**src/rtl/ecc_apb_driver_if.sv**
```systemverilog
// Command/response, APB and slave-status bundle between ecc_apb_driver (master) and its environment.
// Build option ECC_APB_READBACK_EN adds the readback_err response bit.
interface ecc_apb_driver_if #(
    parameter int unsigned AMBA_ADDR_WIDTH = 32,
    parameter int unsigned AMBA_WORD       = 32,
    parameter int unsigned DATA_WIDTH      = 32
);
    logic                       cmd_valid;
    logic                       cmd_ready;
    logic [1:0]                 cmd_type;
    logic [1:0]                 cmd_width;
    logic [DATA_WIDTH-1:0]      cmd_data;
    logic [DATA_WIDTH-1:0]      cmd_noise;

    logic [AMBA_ADDR_WIDTH-1:0] paddr;
    logic [AMBA_WORD-1:0]       pwdata;
    logic                       psel;
    logic                       penable;
    logic                       pwrite;
    logic [AMBA_WORD-1:0]       prdata;

    logic                       operation_done;
    logic [DATA_WIDTH-1:0]      data_out;
    logic [1:0]                 num_of_errors;

    logic                       rsp_valid;
    logic [DATA_WIDTH-1:0]      rsp_data;
    logic [1:0]                 rsp_num_err;
    logic                       rsp_timeout;
`ifdef ECC_APB_READBACK_EN
    logic                       readback_err;
`endif

    modport master (
        input  cmd_valid, cmd_type, cmd_width, cmd_data, cmd_noise,
        input  prdata, operation_done, data_out, num_of_errors,
        output cmd_ready, paddr, pwdata, psel, penable, pwrite,
        output rsp_valid, rsp_data, rsp_num_err, rsp_timeout
`ifdef ECC_APB_READBACK_EN
        , output readback_err
`endif
    );

    modport slave (
        output cmd_valid, cmd_type, cmd_width, cmd_data, cmd_noise,
        output prdata, operation_done, data_out, num_of_errors,
        input  cmd_ready, paddr, pwdata, psel, penable, pwrite,
        input  rsp_valid, rsp_data, rsp_num_err, rsp_timeout
`ifdef ECC_APB_READBACK_EN
        , input readback_err
`endif
    );
endinterface

```
**src/rtl/ecc_apb_driver.sv**
```systemverilog
// APB initiator: one ECC operation per command (DATA_IN, CODEWORD_WIDTH, NOISE, CTRL writes, then wait for done).
// Build option ECC_APB_READBACK_EN reads back the three data registers after CTRL and flags differences.
module ecc_apb_driver #(
    parameter int unsigned AMBA_ADDR_WIDTH = 32,
    parameter int unsigned AMBA_WORD       = 32,
    parameter int unsigned DATA_WIDTH      = 32,
    parameter int unsigned TIMEOUT_CYCLES  = 1024
) (
    input  logic             clk,
    input  logic             rst,
    ecc_apb_driver_if.master bus
);
    localparam int unsigned CNT_W = ($clog2(TIMEOUT_CYCLES) > 0) ? $clog2(TIMEOUT_CYCLES) : 1;
`ifdef ECC_APB_READBACK_EN
    localparam logic [2:0] LAST_IDX = 3'd6;
`else
    localparam logic [2:0] LAST_IDX = 3'd3;
`endif

    typedef enum logic [2:0] {S_IDLE, S_SETUP, S_ACCESS, S_WAIT, S_RESP} state_t;

    state_t                     r_state;
    logic [2:0]                 r_idx;
    logic [1:0]                 r_type;
    logic [1:0]                 r_width;
    logic [DATA_WIDTH-1:0]      r_data;
    logic [DATA_WIDTH-1:0]      r_noise;
    logic [CNT_W-1:0]           r_cnt;
    logic                       r_cmd_ready;
    logic [AMBA_ADDR_WIDTH-1:0] r_paddr;
    logic [AMBA_WORD-1:0]       r_pwdata;
    logic                       r_psel;
    logic                       r_penable;
    logic                       r_pwrite;
    logic                       r_rsp_valid;
    logic [DATA_WIDTH-1:0]      r_rsp_data;
    logic [1:0]                 r_rsp_num_err;
    logic                       r_rsp_timeout;
    logic [2:0]                 w_next_idx;
`ifdef ECC_APB_READBACK_EN
    logic                       r_rb_err;
    logic                       r_readback_err;
`else
    logic                       w_unused;
`endif

    // Transfer slots 0..3 write DATA_IN, CODEWORD_WIDTH, NOISE, CTRL; slots 4..6 read back slots 0..2.
    function automatic logic [AMBA_ADDR_WIDTH-1:0] reg_addr(input logic [1:0] idx);
        case (idx)
            2'd0:    return AMBA_ADDR_WIDTH'(32'h04);
            2'd1:    return AMBA_ADDR_WIDTH'(32'h08);
            2'd2:    return AMBA_ADDR_WIDTH'(32'h0C);
            default: return AMBA_ADDR_WIDTH'(32'h00);
        endcase
    endfunction

    function automatic logic [AMBA_WORD-1:0] reg_wdata(input logic [1:0] idx, input logic [1:0] typ,
                                                       input logic [1:0] width,
                                                       input logic [DATA_WIDTH-1:0] data,
                                                       input logic [DATA_WIDTH-1:0] noise);
        case (idx)
            2'd0:    return AMBA_WORD'(data);
            2'd1:    return AMBA_WORD'(width);
            2'd2:    return AMBA_WORD'(noise);
            default: return AMBA_WORD'(typ - 2'd1);
        endcase
    endfunction

    assign w_next_idx = r_idx + 3'd1;

    always_ff @(posedge clk or negedge rst) begin
        if (!rst) begin
            r_state       <= S_IDLE;
            r_idx         <= '0;
            r_type        <= '0;
            r_width       <= '0;
            r_data        <= '0;
            r_noise       <= '0;
            r_cnt         <= '0;
            r_cmd_ready   <= 1'b1;
            r_paddr       <= '0;
            r_pwdata      <= '0;
            r_psel        <= 1'b0;
            r_penable     <= 1'b0;
            r_pwrite      <= 1'b0;
            r_rsp_valid   <= 1'b0;
            r_rsp_data    <= '0;
            r_rsp_num_err <= '0;
            r_rsp_timeout <= 1'b0;
`ifdef ECC_APB_READBACK_EN
            r_rb_err       <= 1'b0;
            r_readback_err <= 1'b0;
`endif
        end else begin
            case (r_state)
                S_IDLE: begin
                    if (bus.cmd_valid && r_cmd_ready) begin
                        r_type      <= bus.cmd_type;
                        r_width     <= bus.cmd_width;
                        r_data      <= bus.cmd_data;
                        r_noise     <= bus.cmd_noise;
                        r_cmd_ready <= 1'b0;
`ifdef ECC_APB_READBACK_EN
                        r_rb_err    <= 1'b0;
`endif
                        if (bus.cmd_type == 2'd0) begin
                            // Nothing to do: answer straight away with an empty response.
                            r_state       <= S_RESP;
                            r_rsp_valid   <= 1'b1;
                            r_rsp_data    <= '0;
                            r_rsp_num_err <= '0;
                            r_rsp_timeout <= 1'b0;
`ifdef ECC_APB_READBACK_EN
                            r_readback_err <= 1'b0;
`endif
                        end else begin
                            r_state   <= S_SETUP;
                            r_idx     <= '0;
                            r_psel    <= 1'b1;
                            r_penable <= 1'b0;
                            r_pwrite  <= 1'b1;
                            r_paddr   <= reg_addr(2'd0);
                            r_pwdata  <= reg_wdata(2'd0, bus.cmd_type, bus.cmd_width,
                                                   bus.cmd_data, bus.cmd_noise);
                        end
                    end
                end
                S_SETUP: begin
                    r_penable <= 1'b1;
                    r_state   <= S_ACCESS;
                end
                S_ACCESS: begin
`ifdef ECC_APB_READBACK_EN
                    if (r_idx[2] && (bus.prdata != reg_wdata(r_idx[1:0], r_type, r_width, r_data, r_noise))) begin
                        r_rb_err <= 1'b1;
                    end
`endif
                    r_penable <= 1'b0;
                    if (r_idx == LAST_IDX) begin
                        r_psel  <= 1'b0;
                        r_cnt   <= '0;
                        r_state <= S_WAIT;
                    end else begin
                        r_idx    <= w_next_idx;
                        r_pwrite <= ~w_next_idx[2];
                        r_paddr  <= reg_addr(w_next_idx[1:0]);
                        if (!w_next_idx[2]) begin
                            r_pwdata <= reg_wdata(w_next_idx[1:0], r_type, r_width, r_data, r_noise);
                        end
                        r_state  <= S_SETUP;
                    end
                end
                S_WAIT: begin
                    // Completion takes priority over the last timeout cycle.
                    if (bus.operation_done) begin
                        r_rsp_valid   <= 1'b1;
                        r_rsp_data    <= bus.data_out;
                        r_rsp_num_err <= bus.num_of_errors;
                        r_rsp_timeout <= 1'b0;
`ifdef ECC_APB_READBACK_EN
                        r_readback_err <= r_rb_err;
`endif
                        r_state       <= S_RESP;
                    end else if (r_cnt == CNT_W'(TIMEOUT_CYCLES - 1)) begin
                        r_rsp_valid   <= 1'b1;
                        r_rsp_data    <= '0;
                        r_rsp_num_err <= '0;
                        r_rsp_timeout <= 1'b1;
`ifdef ECC_APB_READBACK_EN
                        r_readback_err <= r_rb_err;
`endif
                        r_state       <= S_RESP;
                    end else begin
                        r_cnt <= r_cnt + CNT_W'(1);
                    end
                end
                S_RESP: begin
                    r_rsp_valid <= 1'b0;
                    r_cmd_ready <= 1'b1;
                    r_state     <= S_IDLE;
                end
                default: r_state <= S_IDLE;
            endcase
        end
    end

    assign bus.cmd_ready   = r_cmd_ready;
    assign bus.paddr       = r_paddr;
    assign bus.pwdata      = r_pwdata;
    assign bus.psel        = r_psel;
    assign bus.penable     = r_penable;
    assign bus.pwrite      = r_pwrite;
    assign bus.rsp_valid   = r_rsp_valid;
    assign bus.rsp_data    = r_rsp_data;
    assign bus.rsp_num_err = r_rsp_num_err;
    assign bus.rsp_timeout = r_rsp_timeout;
`ifdef ECC_APB_READBACK_EN
    assign bus.readback_err = r_readback_err;
`else
    assign w_unused = ^bus.prdata;
`endif
endmodule

```
**src/flat_wrapper.sv**
```systemverilog
// flat-port wrapper written by rule: the top's interface ports become plain ports
module ecc_apb_driver_flat 
#(
    parameter int unsigned AMBA_ADDR_WIDTH = 32,
    parameter int unsigned AMBA_WORD       = 32,
    parameter int unsigned DATA_WIDTH      = 32,
    parameter int unsigned TIMEOUT_CYCLES  = 1024
)
  (clk, rst, bus_cmd_valid, bus_cmd_type, bus_cmd_width, bus_cmd_data, bus_cmd_noise, bus_prdata, bus_operation_done, bus_data_out, bus_num_of_errors, bus_cmd_ready, bus_paddr, bus_pwdata, bus_psel, bus_penable, bus_pwrite, bus_rsp_valid, bus_rsp_data, bus_rsp_num_err, bus_rsp_timeout);
  ecc_apb_driver_if #(.AMBA_ADDR_WIDTH(AMBA_ADDR_WIDTH), .AMBA_WORD(AMBA_WORD), .DATA_WIDTH(DATA_WIDTH)) bus_i ();
  input  logic clk;
  input  logic rst;
  input wire logic [$bits(bus_i.cmd_valid)-1:0] bus_cmd_valid;
  input wire logic [$bits(bus_i.cmd_type)-1:0] bus_cmd_type;
  input wire logic [$bits(bus_i.cmd_width)-1:0] bus_cmd_width;
  input wire logic [$bits(bus_i.cmd_data)-1:0] bus_cmd_data;
  input wire logic [$bits(bus_i.cmd_noise)-1:0] bus_cmd_noise;
  input wire logic [$bits(bus_i.prdata)-1:0] bus_prdata;
  input wire logic [$bits(bus_i.operation_done)-1:0] bus_operation_done;
  input wire logic [$bits(bus_i.data_out)-1:0] bus_data_out;
  input wire logic [$bits(bus_i.num_of_errors)-1:0] bus_num_of_errors;
  output wire logic [$bits(bus_i.cmd_ready)-1:0] bus_cmd_ready;
  output wire logic [$bits(bus_i.paddr)-1:0] bus_paddr;
  output wire logic [$bits(bus_i.pwdata)-1:0] bus_pwdata;
  output wire logic [$bits(bus_i.psel)-1:0] bus_psel;
  output wire logic [$bits(bus_i.penable)-1:0] bus_penable;
  output wire logic [$bits(bus_i.pwrite)-1:0] bus_pwrite;
  output wire logic [$bits(bus_i.rsp_valid)-1:0] bus_rsp_valid;
  output wire logic [$bits(bus_i.rsp_data)-1:0] bus_rsp_data;
  output wire logic [$bits(bus_i.rsp_num_err)-1:0] bus_rsp_num_err;
  output wire logic [$bits(bus_i.rsp_timeout)-1:0] bus_rsp_timeout;
  assign bus_i.cmd_valid = bus_cmd_valid;
  assign bus_i.cmd_type = bus_cmd_type;
  assign bus_i.cmd_width = bus_cmd_width;
  assign bus_i.cmd_data = bus_cmd_data;
  assign bus_i.cmd_noise = bus_cmd_noise;
  assign bus_i.prdata = bus_prdata;
  assign bus_i.operation_done = bus_operation_done;
  assign bus_i.data_out = bus_data_out;
  assign bus_i.num_of_errors = bus_num_of_errors;
  assign bus_cmd_ready = bus_i.cmd_ready;
  assign bus_paddr = bus_i.paddr;
  assign bus_pwdata = bus_i.pwdata;
  assign bus_psel = bus_i.psel;
  assign bus_penable = bus_i.penable;
  assign bus_pwrite = bus_i.pwrite;
  assign bus_rsp_valid = bus_i.rsp_valid;
  assign bus_rsp_data = bus_i.rsp_data;
  assign bus_rsp_num_err = bus_i.rsp_num_err;
  assign bus_rsp_timeout = bus_i.rsp_timeout;
  ecc_apb_driver #(.AMBA_ADDR_WIDTH(AMBA_ADDR_WIDTH), .AMBA_WORD(AMBA_WORD), .DATA_WIDTH(DATA_WIDTH), .TIMEOUT_CYCLES(TIMEOUT_CYCLES)) u_core (.clk(clk), .rst(rst), .bus(bus_i));
endmodule
```
**config.mk**
```make
export PLATFORM = asap7
export DESIGN_NAME = ecc_apb_driver_flat
export DESIGN_NICKNAME = d
export VERILOG_FILES = /design/src/rtl/ecc_apb_driver_if.sv /design/src/rtl/ecc_apb_driver.sv /design/src/flat_wrapper.sv
export SDC_FILE = /design/constraint.sdc
export NUM_CORES = 1
export LEC_CHECK = 0
export ABC_AREA = 1
export BUFFER_PORTS_ARGS = -buffer_cell BUFx4_ASAP7_75t_R
export CORE_UTILIZATION = 30
export CORNER = TC
export DETAILED_ROUTE_END_ITERATION = 7
export PLACE_DENSITY = 0.63
export SYNTH_ARGS = -nofsm -noshare
export SYNTH_HDL_FRONTEND = slang
export SYNTH_SLANG_ARGS = --single-unit
```
**constraint.sdc**
```tcl
# times in ps, capacitances in fF
create_clock -name clk -period 570 [get_ports clk]
set_input_delay 28.5 -clock clk [delete_from_list [all_inputs] [get_ports clk]]
set_output_delay 28.5 -clock clk [all_outputs]
set_load 0.5 [all_outputs]
```
### After elaboration in Yosys (flattened, before gate mapping)

Index checks and enable logic that the tools add are counted.

* shift-type cells: 0
* reduce and logical (&&, ||, !) cells: 20
* bitwise logic cells: 1
* div/mod/pow operators: 0
* equality and inequality tests: 17
* multiply operators: 0
* add/sub/neg operators: 3
* muxes and demuxes: 55
* order comparisons: 0

Operators with widths (number)
* 32-bit two-way mux: 11
* 32-bit case mux with 2 select lines: 3
* 32-bit case mux with 3 select lines: 1
* 10-bit two-way mux: 3
* 3-bit two-way mux: 7
* 10-bit case mux with 2 select lines: 1
* 4-bit AND reduction: 5
* 1-bit two-way mux: 14
* 3-bit case mux with 4 select lines: 1
* 4-bit case mux with 3 select lines: 1
* 10-bit by 1-bit adder with 10-bit output, second input constant: 1
* 10-bit equality test, second input constant: 1
* 2-bit two-way mux: 5
* 2-bit != test, second input constant: 5
* 3-bit by 2-bit equality test with 1-bit output, second input constant: 3
* 1-bit case mux with 2 select lines: 4
* 2-bit nonzero test: 4
* 2-bit by 1-bit != test with 1-bit output, second input constant: 3
* 1-bit case mux with 3 select lines: 2
* 3-bit case mux with 2 select lines: 1
* 2-bit AND reduction: 3
* 3-bit nonzero test: 2
* 5-bit AND reduction: 1
* 2-bit zero test: 2
* other kinds (12): 12

* memory bits (writable): 0
* memories kept: 0
* ROM bits: 0
* logic and storage cells: 113
* register bits after elaboration: 188
* bits in latches: 0
* output and inout port bits: 104

### Depth between registers and ports, before layout

Gate-level depths: netlist of the first run.

* depth in word-level cells: 6
* mapped depth: 9

### Worst setup path before layout of the first run

No wires, ideal clock.

* path type: register to register
* from: register u_core.r_state[1]
* to: register u_core.r_cnt[8]
* cell stages (with the launch flop): 9
* arrival: 281.6 ps
* slack: 263.0 ps
* buffers on the path: 2
* setup time: 25.3 ps
* data required time: 544.7 ps
* cell sequence: DFFASRHQNx1 > INVx1 > AND3x1 > BUFx6f > INVx3 > OAI21x1 > BUFx4f > NAND2x1 > OAI21x1

* cells in the longest elaborated chain, start to end: 3

RTL lines
* start: declaration: RTL line ecc_apb_driver.sv:22 `state_t r_state;`
* start signal: assignment: RTL line ecc_apb_driver.sv:73 `r_state <= S_IDLE;`
* start signal: assignment: RTL line ecc_apb_driver.sv:108 `r_state <= S_RESP;`
* start signal: assignment: RTL line ecc_apb_driver.sv:117 `r_state <= S_SETUP;`
* 3-bit by 2-bit equality test with 1-bit output (on tied branches)
* 2-bit != test (no line), or another cell as far along
* 4-bit AND reduction (no line)
* end signal: assignment: RTL line ecc_apb_driver.sv:174 `r_cnt <= r_cnt + CNT_W'(1);`
* end: declaration: RTL line ecc_apb_driver.sv:28 `logic [CNT_W-1:0] r_cnt;`

Parallel ways exist; a longest one is shown, timed or not.
A chain may end at the register's enable or synchronous reset.

### Worst setup path after layout of the first run

* from: register u_core.r_state[0]
* to: register u_core.r_pwdata[17] (netlist: u_core.bus.pwdata[17])

* cells in the longest elaborated chain, start to end: 3

RTL lines
* 3-bit by 2-bit equality test with 1-bit output / 3-bit zero test (equally long branches)
* 2-bit != test (no line), or another cell as far along
* 5-bit AND reduction (no line)
* end signal: assignment: RTL line ecc_apb_driver.sv:123 `r_pwdata <= reg_wdata(2'd0, bus.cmd_type, bus.cmd_width,`
* end signal: assignment: RTL line ecc_apb_driver.sv:148 `r_pwdata <= reg_wdata(w_next_idx[1:0], r_type, r_width, r_data, r_noise);`
* end: declaration: RTL line ecc_apb_driver.sv:31 `logic [AMBA_WORD-1:0] r_pwdata;`

Parallel ways exist; a longest one is shown, timed or not.

==> results of run 1 <==
worst register-to-register path: cells and delay by family, from the launching register on:
family | cells | stage delay [ps]
AND/OR/NAND/NOR | 2 | 106
AO/OA/AOI/OAI | 2 | 92
flip-flops | 1 | 91
buffers and inverters | 2 | 72
power breakdown:
part	leakage (uW)	switching [uW]	internal, uW
Sequential	0.0263	106	531
Combinational	0.0914	440	431
Clock	0.00756	136	167
Total	0.125	682	1130
worst max-delay path by stage:
stage	to	slack, ps	cells past startpoint
floorplan	u_core.r_cnt[8]	263	8
finish	u_core.bus.pwdata[17]	185	6
CTS	u_core.bus.pwdata[17]	185	6
detailed placement	u_core.bus.pwdata[17]	191	6
global route	u_core.bus.pwdata[17]	170	6
global placement	u_core.bus.pwdata[16]	193	6
cells by family (layout without fill, tap and decap cells):
logic type / Yosys count / after routing / share of synthesized area [%]
simple gates: 178 / 178 / 13.7
other cells: 2 / 188 / 0.0713
buf+inv: 244 / 688 / 11.6
xor+xnor: 1 / 1 / 0.131
compound gates: 278 / 278 / 25.6
flops: 158 / 158 / 48.8
cell usage in the layout (no fill, tap or decap), types with 2 or more instances in the layout:
cell type / n
BUFx3: 5
OA21x2: 3
NAND2x1: 65
INVx1: 158
AOI21x1: 5
AND2x2: 3
OAI21x1: 124
NOR2x1: 83
NAND3x1: 5
OR3x1: 5
TIEHIx1: 158
INVx3: 2
TIELOx1: 30
AND3x1: 3
INVx2: 2
NAND2x2: 2
BUFx4: 180
BUFx2: 308
NOR2x2: 4
OAI22x1: 32
INVx5: 4
DFFASRHQNx1: 158
AO22x1: 31
BUFx8: 2
INVx4: 3
BUFx10: 20
AO21x1: 80
NOR3x1: 3
BUFx6f: 2
layer usage:
metal	share of wire [%]	vias to the layer above	wire, um
M1	-	3758	-
M2	38	5335	1100
M3	49	484	1450
M4	7.0	171	206
M5	5.9	0	172
M6	0	0	0
M7	0	-	0
sequential cells by signal, indices dropped and copies added, names as in the netlist, 2 cells and up:
name	flops
u_core.r_state	3
u_core.bus.rsp_num_err	2
u_core.r_idx	3
u_core.bus.rsp_data	32
u_core.r_type	2
u_core.r_data	32
u_core.r_width	2
u_core.bus.paddr	2
u_core.r_noise	32
u_core.r_cnt	10
u_core.bus.pwdata	32
area by class of cell:
type / instances / area [um^2]
fill: 1987 / 227
inverter: 162 / 7.20
multi-input combinational: 457 / 48.4
tie: 188 / 8.22
sequential: 158 / 59.9
clock inverter: 9 / 1.08
timing repair buffer: 494 / 41.6
tap: 148 / 4.32
clock buffer: 23 / 4.40
repair_timing:
| item | CTS | global route |
|---|---|---|
| hold endpoints to repair | 182 | 41 |
| resized for setup | 0 | 0 |
| hold buffers | 268 | 39 |
stage by stage:
step / util, % / std cells / cell area (um^2) / setup slack (ps) / power (uW)
after CTS: 42.8 / 1600 / 172 / 185 / 1820
after global placement: 36.6 / 1300 / 147 / 193 / 1430
after floorplan: - / 1047 / 131 / 263 / 1240
after detailed placement: 36.6 / 1300 / 147 / 191 / 1430
after global routing: 43.5 / 1639 / 175 / 170 / 1890
final: 43.5 / 1639 / 175 / 185 / 1810
==> impl_results.md, run 1 <==
* Clock skew after layout at 5.49 ps
* Slowest cell on crit path: DFFASRHQNx1
* Fin nets at 1616
* Most frequent cells after synthesis: 158 x DFFASRHQNx1, 158 x INVx1, 124 x OAI21x1
* Core area at 402 um^2
* TritonCTS clock tree: built
* Syn Area/Cell at 0.142 um^2
* IR drop worst, VDD at between 3 and 4 mV
* Minimum clock period at 385 ps
* Vias per inst at 5.95
* Slack of the worst reg-to-reg path at 185 ps
* Most used DFF post-synth: DFFASRHQNx1
* Initial DRT Pass Iterations at 4
* TritonCTS Sinks at 158
* Worst setup startpoint: u_core.r_state[0]
* Initial DRC Count at 179
* Max cap viols at 0
* Total GRT Usage at 7.38%
* Post-DP HPWL at ~1.9 mm
* First-pass GRT wire length at 4.57 mm
* Hold EP: u_core.bus.pwdata[14]
* CP Capture Type: flip-flop
* Die W at 22.2 um
* Post-Syn Area at 123 um^2
* Residual DRC at 0
* Antenna-violating nets left at 0
* CTS Buf Count at 17
* M4 Track Usage GR at 2.24%
* WL/cell at between 1.5 and 2 um
* FF+latch count, synth at 158
* R2R cell count at 6
* GR Util M2 at 15.8%
* Distinct cells, synth at 35
* Share of cells above drive strength 1 at ~37%
* Die Height at 22.2 um
* M3 Use GR at 14.9%
* CTS Buffer Depth at 2
* N_diodes at 0
* Setup crit start kind: flip-flop
* Starting Density at a little under a third
* Period Utilization, post-route at between 60% and 70%
* Number of global-route vias before repair at 9326
* Hold_sp: bus_cmd_data[14]
* Largest net degree at the start of global routing at ~140
* Crit-path max FO at 41
* Fin Setup TNS at 0 ps
* RSZ-0062 raised after global routing: false
* Syn Inst Count at around 860
* CP Class: reg2reg
* Overflow after GRT at 0
* Crit path buf inv count at 2
* Delay-heaviest family, CP: simple AND/OR/NAND/NOR gates
* Later-pin clock latency in the skew report at between 80 and 90 ps
* Setup Viol. Count Final at 0
* CP arrival at 447 ps
* Htree depth at 4
* CP peak stage delay at 91 ps
* Post-CTS Setup Bufs at 0
* Leakage at 0.125 uW
* Die area at 494 um^2
* Relative slew margins at a little over a quarter
* Fin Hold WS at 7.76 ps
* Layer carrying the most global-route usage: M2
* Least-Margin Pin Slew at around 240 ps
* Sequential area share after synthesis at between 40 and 50%
* CTS clk-pin slew, worst paths at 18 ps
* Worst-path cell chain: INVx5, NOR3x1, BUFx6f, OA21x2, OR2x2, OAI21x1
* Routed WL at 2.93 mm
* Pwr dens at 10300 nW/um^2
* Hold/Removal Path Class: in2reg
* Endpoints failing hold at 0
* I/O Pins at roughly 240
* Status: finished, final reports clean
* Routed vias at 9748
* RR Endpoint: u_core.bus.pwdata[17]
* Row cnt at 74
* Hold path cells at 5
* Pins Over Slew Limit at 0
* Ys Warns at 1
* Root buf cell: BUFx4
* Ys async rst share at 100%
* CP required at 632 ps
* Highest clock rate at between 2 and 3 GHz
* Top cells by area, synth: DFFASRHQNx1 49%, OAI21x1 12%, NOR2x1 5.9%, AO21x1 5.8%, INVx1 5.6%
* Area share of the largest cell type after synthesis at 48.8%
* Yosys top cell by area: DFFASRHQNx1
* GP Congestion at 0.535
* Area grow syn2layout at 42.8%
* Port Buffers at 179
* R2r startpoint: u_core.r_state[0]
(Power assumes the default switching activity.)
==> run 2, diff against run 1 <==
--- a/config.mk
+++ b/config.mk
@@ -5,12 +5,12 @@
 export SDC_FILE = /design/constraint.sdc
 export NUM_CORES = 1
 export LEC_CHECK = 0
-export ABC_AREA = 1
+export ABC_AREA = 0
 export BUFFER_PORTS_ARGS = -buffer_cell BUFx4_ASAP7_75t_R
 export CORE_UTILIZATION = 30
 export CORNER = TC
 export DETAILED_ROUTE_END_ITERATION = 7
-export PLACE_DENSITY = 0.63
+export PLACE_DENSITY = 0.64
 export SYNTH_ARGS = -nofsm -noshare
 export SYNTH_HDL_FRONTEND = slang
 export SYNTH_SLANG_ARGS = --single-unit
==> constraint.sdc (replaced) <==
# times in ps, capacitances in fF
create_clock -name clk -period 390 [get_ports clk]
set_input_delay 19.5 -clock clk [delete_from_list [all_inputs] [get_ports clk]]
set_output_delay 19.5 -clock clk [all_outputs]
set_load 0.5 [all_outputs]
==> impl_results.md, run 2 <==
* Status: finished, final reports clean
* Antenna-violating nets left at 0
* Sequential area share after synthesis at between 50% and 60%
* Clock skew after layout at approximately 7.6 ps
* Starting Density at 30.2%
* Root buf cell: BUFx4
* Largest net degree at the start of global routing at 81
* Distinct cells, synth at 32
* CP required at 470 ps
* Max cap viols at 0
* Flop pwr share at 39.6%
* Area share of the largest cell type after synthesis at about 52%
* Slack of the worst reg-to-reg path at about 24 ps
* First-pass GRT wire length at 4.62 mm
* Largest family of logic cells by synthesized area: compound AO/OA/AOI/OAI gates
* RSZ-0062 raised after global routing: false
* I/O Pins at 242
* Top cells by area, synth: DFFASRHQNx1 52%, AO21x1 8.9%, OA211x2 6.5%, NOR2x1 5.7%, BUFx2 5.3%
* Highest clock rate at ~2.7 GHz
* GP Congestion at 0.555
* CP Capture Type: flip-flop
* Leakage at 0.157 uW
* Adder-cell share of the synthesized area at 0%
* Share of cells above drive strength 1 at 44.6%
* Hold/Removal Path Class: in2reg
* Setup crit start kind: flip-flop
* Most frequent cells in the layout: 327 x BUFx2, 180 x BUFx4, 158 x DFFASRHQNx1, 158 x TIEHIx1, 119 x INVx1
* Endpoints failing hold at 0
* Worst-path cell chain: OR4x2, OR3x1, AND2x4, OR3x2, AO32x1, BUFx2
* TritonCTS Sinks at ~160
* Post-Syn Area at 115 um^2
* Syn Inst Count at about 800
* Cell internal pwr at 611 uW
* Port Buffers at 179
* Placed Area at 141 um^2
* Die area at 464 um^2
* Delay-heaviest family, CP: simple AND/OR/NAND/NOR gates
* Most common cell in the netlist: DFFASRHQNx1
* Overflow after GRT at 0
* WL/cell at 1.88 um
* Residual DRC at 0
* Comb power frac at 11.2%
* Htree depth at 4
* Ys async rst share at 100%
* Later-pin clock latency in the skew report at 89 ps
* Most frequent cells after synthesis: 158 x DFFASRHQNx1, 119 x INVx1, 116 x AO21x1
* R2R cell count at 6
* Crit path buf inv count at 1
* Number of global-route vias before repair at roughly 9000
* M3 routed WL at 1.44 mm
* CP arrival at 445 ps
* RR Endpoint: u_core.bus.rsp_data[13]
* IR drop worst, VDD at 2.41 mV
* Net Sw Frac at 28.2%
* Crit-path max FO at 36
* Most used DFF post-synth: DFFASRHQNx1
* Ys Warns at 1
* Clock power frac at 49.1%
* CTS Buf Count at 17
* Hold path cells at 4
* Period Utilization, post-route at about 94%
* Die W at 21.5 um
* Post-CTS Setup Bufs at 0
* Compound-Gate Fraction of Synth Area at 22.6%
* Fin Setup TNS at 0 ps
* FF+latch count, synth at 158
* Fin Hold WS at 5.42 ps
* Post-DP HPWL at 1.90 mm
* Initial DRT Pass Iterations at 4
* Hold EP: u_core.bus.pwdata[10]
* Area grow syn2layout at 48.2%
* Syn Area/Cell at 0.143 um^2
* Total GRT Usage at 7.80%
* Post-synthesis simple-gate area fraction at 14.8%
* Design area at about 170 um^2
* Post-Layout Cell Count at 1605
* Hold buffer count at CTS at 256
* Fin nets at 1586
* WL M4 at approximately 420 um
* Initial DRC Count at 244
* Die Height at 21.5 um
* Xor/xnor share of the synthesized area at 0%
* R2r startpoint: u_core.r_cnt[2]
* Relative slew margins at between 50% and 60%
* Placed cell count at 1245
* Core area at around 380 um^2
* Setup slack after layout at between 20 and 25 ps
* Routed WL at 3.01 mm
* Hold_sp: bus_cmd_data[10]
* Net Switching at 240 uW
* Least-Margin Pin Slew at 154 ps
* Row cnt at 72
* CP Class: reg2reg
* N_diodes at 0
* TritonCTS clock tree: built
* Wl on M2 at 1.07 mm
* Slowest cell on crit path: DFFASRHQNx1
* CTS clk-pin slew, worst paths at between 15 and 20 ps
* Routed vias at 9943
* Yosys top cell by area: DFFASRHQNx1
* Minimum clock period at about 370 ps
* Pwr dens at between 5000 and 6000 nW/um^2
* Commonest non-fill, non-tap cell in the layout: BUFx2
* Pins Over Slew Limit at 0
* Vias per inst at 6.20
* CTS Buffer Depth at 2
* CP peak stage delay at 74 ps
* Setup Viol. Count Final at 0
* Place WS at 49.8 ps
[run 2: cell families after synthesis]
family | Yosys count
AOI/OAI and AO/OA | 248
buffers and inverters | 206
and+or+nand+nor | 188
DFF | 158
other | 2
[run 2: per-layer routing]
layer | GRT usage [%] | up-vias | part of all wire [%]
M1 | - | 3773 | -
M2 | 17.0 | 5378 | 36
M3 | 15.1 | 688 | 48
M4 | 4.59 | 104 | 14
M5 | 1.72 | 0 | 2.5
M6 | 0 | 0 | 0
M7 | 0 | - | 0
[run 2: power by group through the flow]
stage	registers [uW]	clock network (uW)	logic (uW)
after CTS	337	425	85.5
after global routing	337	441	101
after detailed placement	346	0	55.7
after global placement	346	0	55.8
final	337	418	95.7
after floorplan	346	0	19.7
[run 2: worst min-delay path: stages]
cell     delay, ps
BUFx2           15
BUFx4           24
OA211x2         31
AO21x1          18
[run 2: metrics by stage]
step	power, uW	util [%]
2_1_floorplan	366	-
3_3_place_gp	402	37.1
4_1_cts	848	43.4
3_5_place_dp	402	37.1
5_1_grt	879	44.8
6_report	851	44.8
[run 2: area by class of cell]
cell class	instances	area [um^2]
Multi-Input combinational cell	436	42.8
Timing Repair Buffer	528	44.5
Inverter	119	5.21
Sequential cell	158	59.9
Clock inverter	12	1.05
Fill cell	1867	209
Clock buffer	20	3.89
Tie cell	188	8.22
Tap cell	144	4.20
[run 2: worst max path at each step]
stage	from	endpoint	slack, ps	cells past startpoint
4_1_cts	u_core.r_cnt[2]	u_core.bus.rsp_data[3]	32	6
3_3_place_gp	u_core.r_state[0]	u_core.bus.pwdata[7]	52	6
3_5_place_dp	u_core.r_state[0]	u_core.bus.pwdata[31]	50	6
5_1_grt	u_core.r_cnt[2]	u_core.bus.rsp_data[13]	17	6
6_report	u_core.r_cnt[2]	u_core.bus.rsp_data[13]	24	6
2_1_floorplan	u_core.r_cnt[2]	u_core.bus.rsp_data[23]	93	6
==> run 3, diff against run 2 <==
--- a/config.mk
+++ b/config.mk
@@ -11,6 +11,7 @@
 export CORNER = TC
 export DETAILED_ROUTE_END_ITERATION = 7
 export PLACE_DENSITY = 0.64
+export SLEW_MARGIN = 20
 export SYNTH_ARGS = -nofsm -noshare
 export SYNTH_HDL_FRONTEND = slang
 export SYNTH_SLANG_ARGS = --single-unit
==> constraint.sdc (replaced) <==
# times in ps, capacitances in fF
create_clock -name clk -period 445 [get_ports clk]
set_input_delay 22.25 -clock clk [delete_from_list [all_inputs] [get_ports clk]]
set_output_delay 22.25 -clock clk [all_outputs]
set_load 0.5 [all_outputs]
==> impl_results.md, run 3 (synthesis gave the netlist of run 2 again) <==
* CTS clk-pin slew, worst paths at 17 ps
* Wl on M2 at 1.10 mm
* Crit path buf inv count at 2
* GP Congestion at ~0.56
* Minimum clock period at ~370 ps
* Highest clock rate at approximately 2.7 GHz
* Die W at 21.5 um
* Endpoints failing hold at 0
* Max cap viols at 0
* Core area at 379 um^2
* Die area at 464 um^2
* Clock skew after layout at 5.53 ps
* Initial DRC Count at 332
* Hold/Removal Path Class: in2reg
* CP peak stage delay at 92 ps
* CTS Buf Count at 17
* Total GRT Usage at about 8%
* WL M4 at between 400 and 500 um
* R2r startpoint: u_core.r_state[1]
* Pwr dens at between 4000 and 5000 nW/um^2
* Period Utilization, post-route at between 80% and 90%
* Vias per inst at 6.25
* Port Buffers at 179
* CTS Buffer Depth at 2
* Slowest cell on crit path: DFFASRHQNx1
* CP Class: reg2reg
* Overflow after GRT at 0
* Hold path cells at 5
* Number of global-route vias before repair at about 9000
* Share of cells above drive strength 1 at 43.9%
* R2R cell count at 6
* Area grow syn2layout at 46.9%
* TritonCTS clock tree: built
* TritonCTS Sinks at 158
* IR drop worst, VDD at ~2.1 mV
* CP Capture Type: flip-flop
* Hold_sp: bus_cmd_valid
* Leakage at 0.155 uW
* Htree depth at 4
* Crit-path max FO at 36
* Starting Density at 30.2%
* CP required at 515 ps
* Delay-heaviest family, CP: simple AND/OR/NAND/NOR gates
* RR Endpoint: u_core.bus.rsp_num_err[1]
* Least-Margin Pin Slew at roughly 200 ps
* Routed vias at 9908
* WL/cell at 1.93 um
* Post-CTS Setup Bufs at 0
* First-pass GRT wire length at 4.65 mm
* Design area at 168 um^2
* Relative slew margins at 38.9%
* Most frequent cells in the layout: 313 x BUFx2, 180 x BUFx4, 158 x DFFASRHQNx1, 158 x TIEHIx1, 119 x INVx1
* Fin nets at 1568
* Initial DRT Pass Iterations at 4
* N_diodes at 0
* Placed Area at 140 um^2
* Antenna-violating nets left at 0
* M3 routed WL at 1.45 mm
* Setup Viol. Count Final at 0
* Setup crit start kind: flip-flop
* Hold EP: u_core.bus.rsp_valid
* Slack of the worst reg-to-reg path at 70 ps
* CP arrival at 444 ps
* # resized after CTS at 0
* Critical Path Stages at 6
* Routed WL at 3.06 mm
* Commonest non-fill, non-tap cell in the layout: BUFx2
* Worst-path cell chain: INVx1, AND4x1, AND2x4, OR3x2, AO32x1, BUFx2
* Later-pin clock latency in the skew report at between 80 and 90 ps
* Status: finished, final reports clean
* Die Height at 21.5 um
* Post-DP HPWL at roughly 1.9 mm
* Residual DRC at 0
* I/O Pins at 242
* Row cnt at 72
* Pins Over Slew Limit at 0
* Fin Setup TNS at 0 ps
* Root buf cell: BUFx4
* Fillcell total at 1859
* RSZ-0062 raised after global routing: false
* Largest net degree at the start of global routing at 81
run 3: worst register-to-register path: stages (launching register included):
cell,delay [ps]
DFFASRHQNx1,92
INVx1,49
AND4x1,47
AND2x4,29
OR3x2,60
AO32x1,59
BUFx2,21
run 3: how the worst max path moves through the flow:
stage | startpoint | endpoint | slack [ps]
finish | u_core.r_state[1] | u_core.bus.rsp_num_err[1] | 70
global placement | u_core.r_state[1] | u_core.bus.pwdata[27] | 86
global route | u_core.r_state[1] | u_core.bus.rsp_data[17] | 62
floorplan | u_core.r_cnt[2] | u_core.bus.rsp_data[23] | 148
CTS | u_core.r_state[1] | u_core.bus.pwdata[23] | 80
detailed placement | u_core.r_state[1] | u_core.bus.pwdata[29] | 84
run 3: metal layers:
metal | up-vias | share of wire [%] | global-route usage [%]
M1 | 3736 | - | -
M2 | 5345 | 36 | 17.6
M3 | 702 | 48 | 15.1
M4 | 125 | 13 | 4.27
M5 | 0 | 3.3 | 1.86
M6 | 0 | 0 | 0
M7 | - | 0 | 0
run 3: final cells by class:
| cell class | count | area [um^2] | area share (%) |
|---|---|---|---|
| flip-flops and latches | 158 | 59.9 | 35.6 |
| repair buffers | 510 | 43.0 | 25.5 |
| multi-input cells | 436 | 42.8 | 25.4 |
| tie cells | 188 | 8.22 | 4.89 |
| inverters | 119 | 5.21 | 3.09 |
| well taps | 144 | 4.20 | 2.50 |
| clock buffers | 20 | 3.95 | 2.35 |
| clock inverters | 11 | 1.01 | 0.598 |
run 3: power by group:
part,switching (uW),total (uW),internal (uW)
registers,0,296,296
logic,35.5,81.5,45.9
clock network,175,371,196
run 3: timing repair:
| item | 4_1_cts | 5_1_grt |
|---|---|---|
| hold buffers | 256 | 57 |
| hold endpoints to repair | 177 | 32 |
| setup endpoints to repair | 0 | 0 |
run 3: metrics by stage:
| stage | setup slack (ps) | hold WS, ps | std cells | utilization [%] | total power [uW] |
|---|---|---|---|---|---|
| 2_1_floorplan | 148 | -4.42 | 988 | - | 321 |
| 3_3_place_gp | 85.8 | 46.9 | 1242 | 37.1 | 352 |
| 3_5_place_dp | 84.3 | 45.9 | 1242 | 37.1 | 352 |
| 4_1_cts | 80.2 | -39.0 | 1529 | 43.3 | 746 |
| 5_1_grt | 62.4 | 1.04 | 1586 | 44.4 | 770 |
| 6_report | 70.3 | 5.19 | 1586 | 44.4 | 748 |
